File: src/rtl/soc_ram_arb_pkg.sv
// ---------------------------------------------------------------------------
// soc_ram_arb_pkg
//   Shared types and helpers for the two-master SoC RAM arbiter.
//   - ram_req_t   : one master request (byte address, write flag, byte
//                   enables, write data)
//   - ram_rsp_t   : one response (read data, error flag)
//   - rsp_state_t : per-master response slot state
//   - addr_hit()  : RAM window decode
// ---------------------------------------------------------------------------
package soc_ram_arb_pkg;

    localparam int NUM_MASTERS = 2;

    typedef struct packed {
        logic [31:0] addr;
        logic        we;
        logic [3:0]  be;
        logic [31:0] wdata;
    } ram_req_t;

    typedef struct packed {
        logic [31:0] rdata;
        logic        err;
    } ram_rsp_t;

    typedef enum logic [1:0] {
        RSP_EMPTY,
        RSP_PASS,
        RSP_HOLD
    } rsp_state_t;

    // A request targets the RAM when its masked address equals the window base.
    function automatic logic addr_hit(
        input logic [31:0] addr,
        input logic [31:0] base,
        input logic [31:0] mask
    );
        return (addr & mask) == base;
    endfunction

endpackage

File: src/rtl/soc_ram_arb_rsp_slot.sv
// ---------------------------------------------------------------------------
// soc_ram_arb_rsp_slot
//   One-entry response slot for a single master. A granted request fills the
//   slot at the end of its grant cycle; the response is then offered on a
//   valid/ready channel until the master accepts it.
//   - Read hits enter PASS: the RAM read data arrives one cycle after the
//     grant and is passed straight through. If the master stalls, the data is
//     captured into the hold register (PASS->HOLD) so it stays stable.
//   - Writes and misses enter HOLD directly with a precomputed response.
// Ports
//   i_clk, i_rst_n   clock, asynchronous active-low reset
//   i_fill           request granted this cycle; load the slot
//   i_fill_pass      granted request is a read hit (data comes from RAM)
//   i_fill_rsp       response for a write or a miss
//   i_ram_rd_data    RAM read data (valid the cycle after a read grant)
//   i_rsp_ready      master accepts the response
//   o_rsp_valid      response valid
//   o_rsp_rdata      response read data (0 when empty)
//   o_rsp_err        response error flag
//   o_free           slot can take a new request this cycle
// ---------------------------------------------------------------------------
module soc_ram_arb_rsp_slot
    import soc_ram_arb_pkg::*;
(
    input  logic        i_clk,
    input  logic        i_rst_n,
    input  logic        i_fill,
    input  logic        i_fill_pass,
    input  ram_rsp_t    i_fill_rsp,
    input  logic [31:0] i_ram_rd_data,
    input  logic        i_rsp_ready,
    output logic        o_rsp_valid,
    output logic [31:0] o_rsp_rdata,
    output logic        o_rsp_err,
    output logic        o_free
);

    rsp_state_t state_reg;
    rsp_state_t state_next;
    ram_rsp_t   hold_reg;
    ram_rsp_t   hold_next;

    // State register
    always_ff @(posedge i_clk or negedge i_rst_n) begin
        if (!i_rst_n) begin
            state_reg <= RSP_EMPTY;
            hold_reg  <= '0;
        end else begin
            state_reg <= state_next;
            hold_reg  <= hold_next;
        end
    end

    // Next-state logic
    always_comb begin
        state_next = state_reg;
        hold_next  = hold_reg;
        case (state_reg)
            RSP_EMPTY: begin
                if (i_fill) begin
                    state_next = i_fill_pass ? RSP_PASS : RSP_HOLD;
                    if (!i_fill_pass) hold_next = i_fill_rsp;
                end
            end
            RSP_PASS: begin
                if (!i_rsp_ready) begin
                    // Master stalled: freeze this cycle's RAM data.
                    state_next = RSP_HOLD;
                    hold_next  = {i_ram_rd_data, 1'b0};
                end else if (i_fill) begin
                    state_next = i_fill_pass ? RSP_PASS : RSP_HOLD;
                    if (!i_fill_pass) hold_next = i_fill_rsp;
                end else begin
                    state_next = RSP_EMPTY;
                end
            end
            RSP_HOLD: begin
                if (i_rsp_ready) begin
                    if (i_fill) begin
                        state_next = i_fill_pass ? RSP_PASS : RSP_HOLD;
                        if (!i_fill_pass) hold_next = i_fill_rsp;
                    end else begin
                        state_next = RSP_EMPTY;
                    end
                end
            end
            default: state_next = RSP_EMPTY;
        endcase
    end

    // Output logic
    always_comb begin
        o_rsp_valid = 1'b0;
        o_rsp_rdata = '0;
        o_rsp_err   = 1'b0;
        case (state_reg)
            RSP_PASS: begin
                o_rsp_valid = 1'b1;
                o_rsp_rdata = i_ram_rd_data;
            end
            RSP_HOLD: begin
                o_rsp_valid = 1'b1;
                o_rsp_rdata = hold_reg.rdata;
                o_rsp_err   = hold_reg.err;
            end
            default: ;
        endcase
        // A full slot frees up in the same cycle its response is accepted.
        o_free = (state_reg == RSP_EMPTY) || i_rsp_ready;
    end

endmodule

File: src/rtl/soc_ram_arbiter.sv
// ---------------------------------------------------------------------------
// soc_ram_arbiter
//   Two-master arbiter in front of the single-port 32-bit SoC RAM.
//   m0 = instruction fetch, m1 = data load/store. At most one request is
//   granted per cycle; a granted hit drives the RAM in the same cycle, a
//   granted miss produces an error response without touching the RAM.
//   Responses return one cycle after the grant through a per-master slot.
// Configuration
//   SOC_RAM_ARB_RR_EN defined   : round-robin on conflicts (the master not
//                                 granted last wins; pointer moves on grant)
//   SOC_RAM_ARB_RR_EN undefined : fixed priority m1 > m0
// Parameters
//   p_addr_base / p_addr_mask   RAM window decode
//   p_err_rdata                 read data returned with an error response
// Ports
//   i_clk, i_rst_n                    clock, asynchronous active-low reset
//   i_m{0,1}_req_valid/o_..._req_ready request handshake (ready = grant)
//   i_m{0,1}_addr/we/be/wdata         request payload
//   o_m{0,1}_rsp_valid/i_..._rsp_ready response handshake
//   o_m{0,1}_rsp_rdata/rsp_err        response payload
//   o_ram_addr/be/wr_en/wr_data/rd_en RAM port (word address)
//   i_ram_rd_data                     RAM read data, one cycle after rd_en
//   i_ram_busy                        RAM busy; blocks all grants
// ---------------------------------------------------------------------------
module soc_ram_arbiter
    import soc_ram_arb_pkg::*;
#(
    parameter logic [31:0] p_addr_base = 32'h10000000,
    parameter logic [31:0] p_addr_mask = 32'hfffff000,
    parameter logic [31:0] p_err_rdata = 32'h00000000
) (
    input  logic        i_clk,
    input  logic        i_rst_n,

    input  logic        i_m0_req_valid,
    output logic        o_m0_req_ready,
    input  logic [31:0] i_m0_addr,
    input  logic        i_m0_we,
    input  logic [3:0]  i_m0_be,
    input  logic [31:0] i_m0_wdata,
    output logic        o_m0_rsp_valid,
    input  logic        i_m0_rsp_ready,
    output logic [31:0] o_m0_rsp_rdata,
    output logic        o_m0_rsp_err,

    input  logic        i_m1_req_valid,
    output logic        o_m1_req_ready,
    input  logic [31:0] i_m1_addr,
    input  logic        i_m1_we,
    input  logic [3:0]  i_m1_be,
    input  logic [31:0] i_m1_wdata,
    output logic        o_m1_rsp_valid,
    input  logic        i_m1_rsp_ready,
    output logic [31:0] o_m1_rsp_rdata,
    output logic        o_m1_rsp_err,

    output logic [29:0] o_ram_addr,
    output logic [3:0]  o_ram_be,
    output logic        o_ram_wr_en,
    output logic [31:0] o_ram_wr_data,
    output logic        o_ram_rd_en,
    input  logic [31:0] i_ram_rd_data,
    input  logic        i_ram_busy
);

    ram_req_t                 req [NUM_MASTERS];
    logic [NUM_MASTERS-1:0]   req_valid;
    logic [NUM_MASTERS-1:0]   rsp_ready;
    logic [NUM_MASTERS-1:0]   hit;
    logic [NUM_MASTERS-1:0]   slot_free;
    logic [NUM_MASTERS-1:0]   eligible;
    logic [NUM_MASTERS-1:0]   grant;
    logic [NUM_MASTERS-1:0]   rsp_valid;
    logic [NUM_MASTERS-1:0]   rsp_err;
    logic [31:0]              rsp_rdata [NUM_MASTERS];
    ram_req_t                 sel_req;
    logic                     sel_hit;

    assign req[0]       = {i_m0_addr, i_m0_we, i_m0_be, i_m0_wdata};
    assign req[1]       = {i_m1_addr, i_m1_we, i_m1_be, i_m1_wdata};
    assign req_valid    = {i_m1_req_valid, i_m0_req_valid};
    assign rsp_ready    = {i_m1_rsp_ready, i_m0_rsp_ready};

    for (genvar gi = 0; gi < NUM_MASTERS; gi++) begin : g_master
        logic     read_hit;
        ram_rsp_t fill_rsp;

        assign hit[gi]      = addr_hit(req[gi].addr, p_addr_base, p_addr_mask);
        // Gating with reset keeps req_ready and RAM enables low during reset.
        assign eligible[gi] = i_rst_n & req_valid[gi] & ~i_ram_busy & slot_free[gi];
        assign read_hit     = hit[gi] & ~req[gi].we;
        assign fill_rsp     = hit[gi] ? ram_rsp_t'('0) : ram_rsp_t'({p_err_rdata, 1'b1});

        soc_ram_arb_rsp_slot u_slot (
            .i_clk         (i_clk),
            .i_rst_n       (i_rst_n),
            .i_fill        (grant[gi]),
            .i_fill_pass   (read_hit),
            .i_fill_rsp    (fill_rsp),
            .i_ram_rd_data (i_ram_rd_data),
            .i_rsp_ready   (rsp_ready[gi]),
            .o_rsp_valid   (rsp_valid[gi]),
            .o_rsp_rdata   (rsp_rdata[gi]),
            .o_rsp_err     (rsp_err[gi]),
            .o_free        (slot_free[gi])
        );
    end

`ifdef SOC_RAM_ARB_RR_EN
    // Index of the master granted most recently. Resetting to m0 makes m1
    // the winner of the first conflict.
    logic last_grant_reg;
    logic last_grant_next;

    always_ff @(posedge i_clk or negedge i_rst_n) begin
        if (!i_rst_n) last_grant_reg <= 1'b0;
        else          last_grant_reg <= last_grant_next;
    end

    always_comb begin
        grant = eligible;
        if (&eligible) begin
            grant = last_grant_reg ? 2'b01 : 2'b10;
        end
        last_grant_next = last_grant_reg;
        if (grant[1])      last_grant_next = 1'b1;
        else if (grant[0]) last_grant_next = 1'b0;
    end
`else
    // Fixed priority: m1 always wins a conflict.
    always_comb begin
        grant = eligible;
        if (eligible[1]) grant[0] = 1'b0;
    end
`endif

    // RAM port: payload follows the granted master; enables only on a hit.
    always_comb begin
        sel_req       = grant[1] ? req[1] : req[0];
        sel_hit       = |(grant & hit);
        o_ram_addr    = sel_req.addr[31:2];
        o_ram_be      = sel_req.be;
        o_ram_wr_data = sel_req.wdata;
        o_ram_wr_en   = sel_hit & sel_req.we;
        o_ram_rd_en   = sel_hit & ~sel_req.we;
    end

    assign o_m0_req_ready = grant[0];
    assign o_m1_req_ready = grant[1];
    assign o_m0_rsp_valid = rsp_valid[0];
    assign o_m1_rsp_valid = rsp_valid[1];
    assign o_m0_rsp_rdata = rsp_rdata[0];
    assign o_m1_rsp_rdata = rsp_rdata[1];
    assign o_m0_rsp_err   = rsp_err[0];
    assign o_m1_rsp_err   = rsp_err[1];

endmodule

File: config.mk
export PLATFORM = asap7
export DESIGN_NAME = soc_ram_arbiter
export DESIGN_NICKNAME = d
export VERILOG_FILES = /design/src/rtl/soc_ram_arb_pkg.sv /design/src/rtl/soc_ram_arb_rsp_slot.sv /design/src/rtl/soc_ram_arbiter.sv
export SDC_FILE = /design/constraint.sdc
export NUM_CORES = 1
export LEC_CHECK = 0
export BUFFER_PORTS_ARGS = -buffer_cell BUFx2_ASAP7_75t_R
export CELL_PAD_IN_SITES_DETAIL_PLACEMENT = 1
export CELL_PAD_IN_SITES_GLOBAL_PLACEMENT = 1
export CORE_AREA = 1.5 1.5 21.1 13.5
export CORNER = TC
export CTS_BUF_LIST = BUFx8_ASAP7_75t_R
export CTS_CLUSTER_DIAMETER = 30
export CTS_CLUSTER_SIZE = 40
export DETAILED_ROUTE_END_ITERATION = 12
export DIE_AREA = 0 0 22.6 15
export PLACE_DENSITY = 0.85
export SYNTH_ARGS = -nofsm -noshare
export SYNTH_HDL_FRONTEND = slang
export SYNTH_SLANG_ARGS = --single-unit
export TNS_END_PERCENT = 1
File: constraint.sdc
# times in ps, capacitances in fF
create_clock -name i_clk -period 262 [get_ports i_clk]
set_input_delay 0 -clock i_clk [delete_from_list [all_inputs] [get_ports i_clk]]
set_output_delay 0 -clock i_clk [all_outputs]
set_load 1 [all_outputs]
==> results by group, run 1 <==
Final layout
  – Area growth syn-to-layout: 52.59%
  – Layout net count: roughly 1,200
  – Fill cell count: 1,674
  – Layout Cells excl Fill: 1,082
  – Max reg flops: 66
  – Share of layout cells above drive strength 1: 0.5785
  – Antenna diode count: 0

Pwr
  – Clock Power Share: 0.374
  – LEAKAGE: 0.09878 uW
  – Switching share of power: 0.3293
  – Comb power frac: 0.333
  – Pint: between 400 and 500 uW
  – Sequential power share: 0.293
  – PwrDens: about 6000 nW/um^2
  – Max IR drop VDD: 2.641 mV
  – Sw power: 212.9 uW

Detailed routing
  – Detailed Routing Iterations Pass 1: 4
  – WL M4: 364 um
  – Highest routed layer: M5
  – DR iter-0 viols: 199
  – Via count: roughly 7,600
  – M3 wire length: 1151 um
  – Routed wire per std cell: approximately 2.6 um
  – Antenna-violating nets left: 0
  – M2 wire length: around 1000 um
  – Drt drc: 0
  – Detailed Route WL: 2790 um
  – Vias per Instance: a little over 7

Hold path
  – Hold WC Path Type: input port to register
  – Worst Min Path Start: i_m0_rsp_ready
  – Worst Hold End: g_master[0].u_slot.state_reg[1]
  – Hold Crit Depth: 4

STA
  – Final Critical Period: roughly 310 ps
  – Final worst-path setup slack: -44.74 ps
  – Fin Setup TNS: -3756 ps
  – Final hold slack: roughly 0.79 ps
  – Slew Limit Fails: 0
  – RSZ-0062 raised after global routing: yes
  – Final Cycle Share: 1.171
  – F_max: roughly 3.3 GHz
  – Clock Skew: ~3 ps
  – Worst-margin pin slew: about 260 ps
  – Hold Fails Final Rpt: 0
  – Slew HR: 0.1958
  – Setup-failing EPs final: 174

Placement
  – I/O Buffers: 310
  – Post-DP HPWL: between 2000 and 2500 um
  – RD Place Congestion: around 0.59
  – Placed instance count: slightly below 1,000
  – Place WS: -22.27 ps

Setup path
  – Worst r2r src: g_master[1].u_slot.state_reg[0]
  – Cells along the critical path: AOI21x1 -> OR4x1 -> BUFx6f -> BUFx10 -> AO21x1 -> BUFx3
  – CP startpoint kind: register
  – Worst Path Arrival: ~310 ps
  – Worst Path Required: roughly 260 ps
  – Crit Path Class: register to output port
  – Bufs and invs on worst path: 3
  – Worst R2R Setup Slack: -24 ps
  – Worst-path maximum fanout: 52
  – Slowest CP cell: DFFASRHQNx1
  – CP peak stage delay: 63 ps
  – CP top delay family: buffers and inverters
  – Critical Path Sink Type: output port
  – Worst R2R Path Depth: 8
  – Worst r2r dst: g_master[1].u_slot.hold_reg[9]

Floorplanning
  – Chip Width: 22.60 um
  – Die Span Y: ~15 um
  – Core Box Area: ~230 um^2
  – Initial Utilization: 0.3044
  – I/O pins: about 320
  – Die area: 339.0 um^2
  – FP Rows: 44

CTS
  – CTS tree: built
  – Max H-tree Level: 3
  – Skew-Pair Late Insertion Delay: about 53 ps
  – Clk sinks: 70
  – CTS Buf Count: 9
  – Clock buffer depth: 2
  – Root buf cell: BUFx8
  – Clock slew at reported path FFs: around 15 ps

Synthesis
  – Complex-gate fraction of the synthesized area: 0.3411
  – Avg Inst Size Synth: approximately 0.13 um^2
  – Sequential area share after synthesis: 0.3753
  – Largest family of logic cells by synthesized area: compound AO/OA/AOI/OAI gates
  – Simple-Gate Fraction of Synth Area: 0.1712
  – Synth Register Bits: 70
  – Synth warnings: 1
  – Main synth FF type: DFFASRHQNx1
  – Async SR Flop Fraction: 1.000
  – Adder-cell share of the synthesized area: 0
  – Mapped Area: between 70 and 80 um^2
  – Post-Syn Instances: ~550
  – Xor and xnor area share after synthesis: 0
  – Yosys cell types: 24

GRT
  – Grt ovf: 0
  – Vias in the first global route: about 7,400
  – Total Routing Usage GR: 0.09583
  – First-pass GRT wire length: just over 4000 um
  – Largest net degree at the start of global routing: just over 70

Run
  – Max-cap violations: 0

Status
  – Failing checks: negative setup slack
  – Outcome: complete, but fails checks
## synthesized netlist by cell type, types with 2 or more instances
cell	number	area share
OR4x1	8	0.012
NAND2x1	2	0.0025
AO32x2	40	0.074
BUFx6f	7	0.014
AOI21x1	4	0.0066
BUFx2	44	0.045
NOR2x1	36	0.045
AND2x2	74	0.092
AO32x1	26	0.043
AO22x1	65	0.12
AO21x1	69	0.085
AND3x1	5	0.0062
INVx1	82	0.051
DFFASRHQNx1	70	0.38
OR2x2	4	0.0049
OR5x1	3	0.0049
OAI21x1	3	0.0049
## cell usage in the layout, fill, tap and decap left out, types with 2 or more instances in the layout
| master | n |
|---|---|
| INVx2 | 4 |
| BUFx3 | 48 |
| DFFASRHQNx1 | 70 |
| AND2x2 | 66 |
| AO22x2 | 24 |
| BUFx2 | 349 |
| BUFx10 | 2 |
| OR4x1 | 8 |
| BUFx16f | 2 |
| OR2x2 | 4 |
| AO32x2 | 40 |
| NOR2x1 | 36 |
| BUFx6f | 8 |
| OR5x1 | 3 |
| AOI21x1 | 4 |
| AO22x1 | 41 |
| AO21x1 | 69 |
| AND3x1 | 5 |
| TIEHIx1 | 70 |
| BUFx8 | 11 |
| BUFx12f | 3 |
| AO32x1 | 26 |
| AND2x6 | 2 |
| INVx1 | 80 |
| OAI21x1 | 3 |
| AND2x4 | 6 |
| INVx3 | 2 |
## worst max path at each step
stage | from | to | slack (ps) | cells past startpoint
2_1_floorplan | g_master[1].u_slot.state_reg[1] | g_master[1].u_slot.hold_reg[24] | -14 | 8
3_3_place_gp | g_master[1].u_slot.state_reg[1] | g_master[0].u_slot.hold_reg[30] | -19 | 7
3_5_place_dp | g_master[1].u_slot.state_reg[1] | g_master[0].u_slot.hold_reg[23] | -22 | 7
4_1_cts | g_master[1].u_slot.state_reg[0] | o_ram_addr[16] | -39 | 8
5_1_grt | g_master[1].u_slot.state_reg[0] | o_ram_addr[26] | -50 | 8
6_report | g_master[1].u_slot.state_reg[0] | o_ram_wr_data[28] | -45 | 6
## area by class of cell
| class | instances | area [um^2] | share of cell area |
|---|---|---|---|
| clock buffers | 10 | 1.750 | 0.01622 |
| clock inverters | 4 | 0.2041 | 0.001892 |
| inverters | 83 | 3.791 | 0.03514 |
| multi-input cells | 344 | 37.15 | 0.3444 |
| flip-flops and latches | 70 | 26.54 | 0.2460 |
| well taps | 88 | 2.566 | 0.02379 |
| tie cells | 70 | 3.062 | 0.02838 |
| repair buffers | 413 | 32.82 | 0.3042 |
## tightest hold or removal path: stages
cell     delay [ps]
BUFx2            14
BUFx2            20
AO21x1           20
AOI21x1          12
## power by group through the flow
stage / combinational (uW) / clock [uW] / sequential [uW]
2_1_floorplan: 84.6 / 0 / 194
3_3_place_gp: 185 / 0 / 193
3_5_place_dp: 186 / 0 / 194
4_1_cts: 213 / 246 / 189
5_1_grt: 227 / 256 / 189
6_report: 215 / 242 / 189
## cell families (layout without fill, tap and decap cells)
family / count (synthesis) / count (layout)
AOI/OAI and AO/OA: 209 / 209
buffers and inverters: 134 / 510
DFF: 70 / 70
other: 1 / 70
and+or+nand+nor: 135 / 135
## metal layers
metal / vias to the layer above / global-route usage
M1: 2769 / -
M2: 3928 / 0.2163
M3: 686 / 0.1664
M4: 255 / 0.04165
M5: 0 / 0.04935
M6: 0 / 0
M7: - / 0
## stage by stage
step,utilization,cell area (um^2),power [uW]
floorplan,-,73.73,278.2
global placement,0.4203,97.61,378.3
detailed placement,0.4203,97.61,379.8
CTS,0.4608,107.0,647.7
global route,0.4645,107.9,672.1
finish,0.4645,107.9,646.5
## timing repair
action | 4_1_cts | 5_1_grt
pin swaps | 60 | 28
hold endpoints to repair | 68 | 3
setup endpoints to repair | 200 | 203
gates cloned | 2 | 0
setup buffers | 4 | 0
gates resized for setup | 52 | 39
hold buffers | 71 | 1
Power figures use the tool's default switching activity.
==> inputs of run 2 (changes only) <==
Settings changed: CELL_PAD_IN_SITES_GLOBAL_PLACEMENT 1 to 2, CORE_AREA 1.5 1.5 21.1 13.5 to 1.5 1.5 23.4 14.9, DIE_AREA 0 0 22.6 15 to 0 0 24.9 16.4, PLACE_DENSITY 0.85 to 0.88.
==> run 2 against run 1 <==
Clock power grew 9.5%. Worst setup slack got worse by 0.33 ps. Global-route usage is 1.4 points lower. Design area is 2.7% higher. Count of clock-buffer cells in the layout is the same. Largest cell class unchanged. Power up 5.3%. The run still ends with negative setup slack unresolved. Non-clock buffer count rose by 10.
==> results by group, run 2 (synthesis gave the netlist of run 1 again) <==
Status
  – Outcome: complete, but fails checks
  – Failing checks: negative setup slack

Setup path
  – CP startpoint kind: register
  – Worst R2R Setup Slack: -27 ps
  – Worst Path Required: ~260 ps
  – Worst r2r dst: g_master[1].u_slot.hold_reg[8]
  – CP peak stage delay: 63 ps
  – Cells along the critical path: AOI21x1 -> OR4x2 -> INVx5 -> BUFx12f -> BUFx12f -> AND2x4 -> AO21x1 -> BUFx3
  – Slowest CP cell: DFFASRHQNx1
  – Crit Path Class: register to output port
  – Worst Path Arrival: between 300 and 400 ps
  – Worst R2R Path Depth: 8
  – Worst r2r src: g_master[1].u_slot.state_reg[1]
  – Most used cell, CP: BUFx12f
  – Critical Path Sink Type: output port
  – Worst-path maximum fanout: 8

Final layout
  – Post-layout util: 0.3828
  – Register area: ~27 um^2
  – Share of layout cells above drive strength 1: 0.5815
  – Footprint of the multi-input gates: around 37 um^2
  – Layout net count: about 1,200
  – Area growth syn-to-layout: 56.65%
  – Antenna diode count: 0
  – Max reg flops: 66
  – Commonest non-fill, non-tap cell in the layout: BUFx2
  – Fill cell count: 1,872
  – Most frequent cells in the layout: BUFx2, INVx1, BUFx3

Floorplanning
  – I/O pins: ~320
  – Core Box Area: around 290 um^2
  – Initial Utilization: 0.2443
  – FP Rows: between 40 and 50
  – Die area: around 400 um^2
  – Chip Width: 24.90 um
  – Die Span Y: roughly 16 um

STA
  – Hold Fails Final Rpt: 0
  – RSZ-0062 raised after global routing: yes
  – Final Critical Period: 307.1 ps
  – Worst-margin pin slew: roughly 190 ps
  – Clock Skew: just over 3 ps
  – Final Cycle Share: 1.172
  – Slew HR: 0.3965
  – Final worst-path setup slack: -45.07 ps
  – Final hold slack: between 2 and 3 ps
  – Slew Limit Fails: 0
  – Setup-failing EPs final: 200
  – F_max: 3.257 GHz

Pwr
  – Max IR drop VDD: between 2 and 3 mV
  – LEAKAGE: about 0.10 uW
  – Power, Total: between 600 and 700 uW
  – PwrDens: approximately 6100 nW/um^2

CTS
  – Max H-tree Level: 3
  – Skew-Pair Late Insertion Delay: between 50 and 60 ps
  – CTS Buf Count: 9
  – Clock slew at reported path FFs: around 16 ps
  – Clock buffer depth: 2
  – CTS tree: built
  – Root buf cell: BUFx8
  – Clk sinks: 70

Detailed routing
  – DR iter-0 viols: 138
  – Via count: approximately 7,700
  – Drt drc: 0
  – Routed wire per std cell: 2.639 um
  – Detailed Routing Iterations Pass 1: 3
  – Vias per Instance: approximately 7.0
  – Antenna-violating nets left: 0
  – Detailed Route WL: about 2900 um

Hold path
  – Worst Min Path Start: i_m0_we
  – Hold WC Path Type: input port to register
  – Worst Hold End: g_master[0].u_slot.state_reg[0]
  – Hold Crit Depth: 4

GRT
  – Largest net degree at the start of global routing: 71
  – Vias in the first global route: between 7,000 and 8,000
  – First-pass GRT wire length: roughly 4200 um
  – Total Routing Usage GR: 0.08205
  – Grt ovf: 0

Placement
  – Post-DP HPWL: 2174 um
  – I/O Buffers: between 300 and 400
  – RD Place Congestion: approximately 0.57

Run
  – Max-cap violations: 0
## run 2: area by class of cell
cell class	instances	share of cell area
repair buffers	423	0.3170
inverters	83	0.03410
clock buffers	10	0.01580
well taps	98	0.02580
flip-flops and latches	70	0.2396
clock inverters	6	0.004081
multi-input cells	344	0.3360
tie cells	70	0.02765
## run 2: critical path, delay by kind of cell (launching register included)
kind | cells | cell delay, ps
AOI/OAI and AO/OA | 2 | 33
DFF | 1 | 63
buffers and inverters | 4 | 77
and+or+nand+nor | 2 | 75
## run 2: worst max-delay path by stage
stage,startpoint,end,slack [ps]
detailed placement,g_master[1].u_slot.state_reg[1],g_master[0].u_slot.hold_reg[2],-6
finish,g_master[1].u_slot.state_reg[1],o_ram_wr_data[6],-45
global route,g_master[1].u_slot.state_reg[1],o_ram_wr_data[6],-57
global placement,g_master[1].u_slot.state_reg[1],o_ram_wr_data[6],-6
floorplan,g_master[1].u_slot.state_reg[1],g_master[1].u_slot.hold_reg[24],-14
CTS,g_master[1].u_slot.state_reg[0],o_ram_wr_data[6],-48
## run 2: per-layer routing
layer | global-route usage | routed length (um) | share of wire | vias to the layer above
M3 | 0.1468 | 1200 | 0.41 | 584
M1 | - | - | - | 2791
M4 | 0.03738 | 310 | 0.11 | 262
M6 | 0 | 0 | 0 | 0
M7 | 0 | 0 | 0 | -
M2 | 0.1786 | 1067 | 0.37 | 4074
M5 | 0.04244 | 334 | 0.11 | 2
## run 2: power breakdown
part	leakage, uW	total, uW	switching [uW]	internal, uW
sequential	0.00994	189	3.57	185
clock	0.00287	265	127	139
combinational	0.0914	227	101	126
## run 2: timing repair
| action | 4_1_cts | 5_1_grt |
|---|---|---|
| endpoints found under the hold margin | 138 | 9 |
| endpoints found under the setup margin | 197 | 202 |
| pin swaps | 74 | 28 |
| gates resized for setup | 78 | 57 |
| setup buffers | 3 | 1 |
| hold buffers | 74 | 1 |
| cloned | 1 | 4 |
## run 2: per-stage QoR
step	std cells	setup slack [ps]	area (um^2)	TNS, ps
floorplan	618	-14.28	73.73	-742.3
global placement	1004	-5.735	98.49	-72.97
detailed placement	1004	-6.118	98.49	-117.3
CTS	1098	-47.87	108.8	-4404
global route	1104	-56.74	110.8	-6901
finish	1104	-45.07	110.8	-4637
==> inputs of run 3 (changes only) <==
Settings changed: CORE_AREA 1.5 1.5 23.4 14.9 to 1.5 1.5 22.5 14.4, DIE_AREA 0 0 24.9 16.4 to 0 0 24 15.9, GPL_ROUTABILITY_DRIVEN from default to 0, PLACE_DENSITY 0.88 to 0.9, RECOVER_POWER from default to 100.
Clock period 262 ps to 304 ps, I/O delays scaled along.
==> run 3 against run 2 <==
The flow finishes with violations (max-slew violations, negative setup slack). Clock skew decreased by 0.27 ps. Critical path depth unchanged. Worst setup slack improved by 34 ps. Die area decreased by 6.6%. Clock power decreased by 9.8%. Largest power group unchanged.
==> results by group, run 3 (synthesis gave the netlist of run 1 again) <==
Status
  – Outcome: complete, but fails checks
  – Failing checks: max-slew violations, negative setup slack

Detailed routing
  – DR iter-0 viols: around 160
  – Via count: 7,506
  – M2 wire length: about 1100 um
  – Highest routed layer: M5
  – Detailed Routing Iterations Pass 1: 4
  – Antenna-violating nets left: 0
  – Routed wire per std cell: 2.573 um
  – M3 wire length: 1020 um
  – Vias per Instance: around 7
  – WL M4: approximately 320 um
  – Detailed Route WL: between 2000 and 3000 um
  – Drt drc: 0

Floorplanning
  – Chip Width: around 24 um
  – I/O pins: 315
  – FP Rows: 47
  – Die Span Y: between 15 and 20 um
  – Die area: ~380 um^2
  – Initial Utilization: 0.2659
  – Core Box Area: roughly 270 um^2

CTS
  – CTS tree: built
  – Clock slew at reported path FFs: between 10 and 15 ps
  – Skew-Pair Late Insertion Delay: 54 ps
  – Max H-tree Level: 3
  – CTS Buf Count: 9
  – Clk sinks: 70
  – Root buf cell: BUFx8
  – Clock buffer depth: 2

STA
  – Setup-failing EPs final: 50
  – Final Cycle Share: 1.036
  – Final Critical Period: roughly 310 ps
  – Final hold slack: around 5.5 ps
  – RSZ-0062 raised after global routing: yes
  – Worst-margin pin slew: about 320 ps
  – Slew Limit Fails: 16
  – Final worst-path setup slack: -10.94 ps
  – Clock Skew: 2.834 ps
  – Slew HR: -0.005285
  – F_max: about 3.2 GHz
  – Hold Fails Final Rpt: 0

Setup path
  – Worst Path Required: around 350 ps
  – Worst-path maximum fanout: 17
  – Critical Path Sink Type: register
  – CP peak stage delay: between 60 and 70 ps
  – Slowest CP cell: DFFASRHQNx1
  – Crit Path Class: register to register
  – CP startpoint kind: register
  – Cells along the critical path: AOI21x1 -> OR4x2 -> INVx4 -> BUFx4f -> OA31x2 -> OAI21x1 -> BUFx10 -> AO32x2
  – Worst Path Arrival: 363 ps
  – Bufs and invs on worst path: 3
  – CP top delay family: compound AO/OA/AOI/OAI gates

Hold path
  – Hold WC Path Type: input port to register

Pwr
  – Clock Power Share: 0.414
  – Sw power: around 190 uW
  – PwrDens: about 5500 nW/um^2
  – Comb power frac: 0.304
  – Sequential power share: 0.282
  – Max IR drop VDD: ~2.4 mV
  – Pint: approximately 400 uW
  – Switching share of power: 0.3253
  – LEAKAGE: a little over 0.09 uW

Final layout
  – Fill cell count: 1,817
  – Share of layout cells above drive strength 1: 0.5510
  – Post-layout util: 0.3985
  – Antenna diode count: 0
  – Max reg flops: 66
  – Most frequent cells in the layout: BUFx2, INVx1, DFFASRHQNx1, TIEHIx1, AO21x1
  – Layout net count: 1,163
  – Commonest non-fill, non-tap cell in the layout: BUFx2
  – Area growth syn-to-layout: 49.87%

Placement
  – I/O Buffers: 310
  – Post-DP HPWL: 2099 um

GRT
  – Total Routing Usage GR: 0.08277
  – Vias in the first global route: between 7,000 and 8,000
  – Grt ovf: 0
  – Largest net degree at the start of global routing: 71
  – First-pass GRT wire length: 3946 um

Run
  – Max-cap violations: 0
==> run 3: worst min-delay path, cell delays in order <==
cell,delay (ps)
BUFx2,14
BUFx2,20
NOR3x1,16
AND2x2,23
==> run 3: layer usage <==
layer	up-vias	GRT usage
M7	-	0
M3	621	0.1325
M2	3839	0.1860
M4	285	0.03854
M6	0	0
M5	0	0.05530
M1	2761	-
==> run 3: path summary, 6_finish.rpt <==
check                                           startpoint                         endpoint  slack, ps  cells after the start
setup / recovery           g_master[1].u_slot.state_reg[0]  g_master[1].u_slot.hold_reg[20]        -11                      8
hold / removal                                     i_m0_we  g_master[0].u_slot.state_reg[0]          5                      4
min in group asynchronous                          i_rst_n  g_master[0].u_slot.hold_reg[31]         35                      2
max in group asynchronous                          i_rst_n  g_master[0].u_slot.hold_reg[11]        200                      2
hold reg to reg             g_master[1].u_slot.hold_reg[2]   g_master[1].u_slot.hold_reg[2]         68                      2
setup reg to reg           g_master[1].u_slot.state_reg[0]  g_master[1].u_slot.hold_reg[20]        -11                      8
==> run 3: power by group through the flow <==
stage               Sequential [uW]  Combinational (uW)  Clock, uW
CTS                             163                 176        242
floorplan                       167                72.9          0
detailed placement              167                 157          0
finish                          163                 176        239
global placement                167                 157          0
global route                    163                 186        252
==> run 3: layout make-up <==
cell class / instances / area, um^2 / share of cell area
timing repair buffer: 408 / 30.85 / 0.2912
multi-input combinational: 344 / 36.73 / 0.3466
clock buffer: 12 / 2.100 / 0.01982
clock inverter: 4 / 0.2479 / 0.002339
tie: 70 / 3.062 / 0.02890
inverter: 83 / 3.689 / 0.03481
sequential: 70 / 26.54 / 0.2504
tap: 94 / 2.741 / 0.02587
==> run 3: timing repair <==
| action | in CTS | in global routing |
|---|---|---|
| gates cloned | 0 | 2 |
| gates resized for setup | 11 | 14 |
| setup buffers | 2 | 1 |
| endpoints found under the hold margin | 69 | 0 |
| pin swaps | 2 | 2 |
| setup endpoints to repair | 81 | 124 |
| hold buffers | 74 | 0 |
==> run 3: metrics by stage <==
stage	total power [uW]	setup TNS, ps	std cells	cell area (um^2)	setup WS [ps]
6_report	578.0	-201.9	1085	106.0	-10.94
3_5_place_dp	324.4	0	990	96.84	16.86
5_1_grt	601.5	-1266	1085	106.0	-18.27
3_3_place_gp	323.5	0	990	96.84	17.88
4_1_cts	581.8	-14.89	1082	105.2	-4.812
2_1_floorplan	239.7	0	618	73.72	25.27
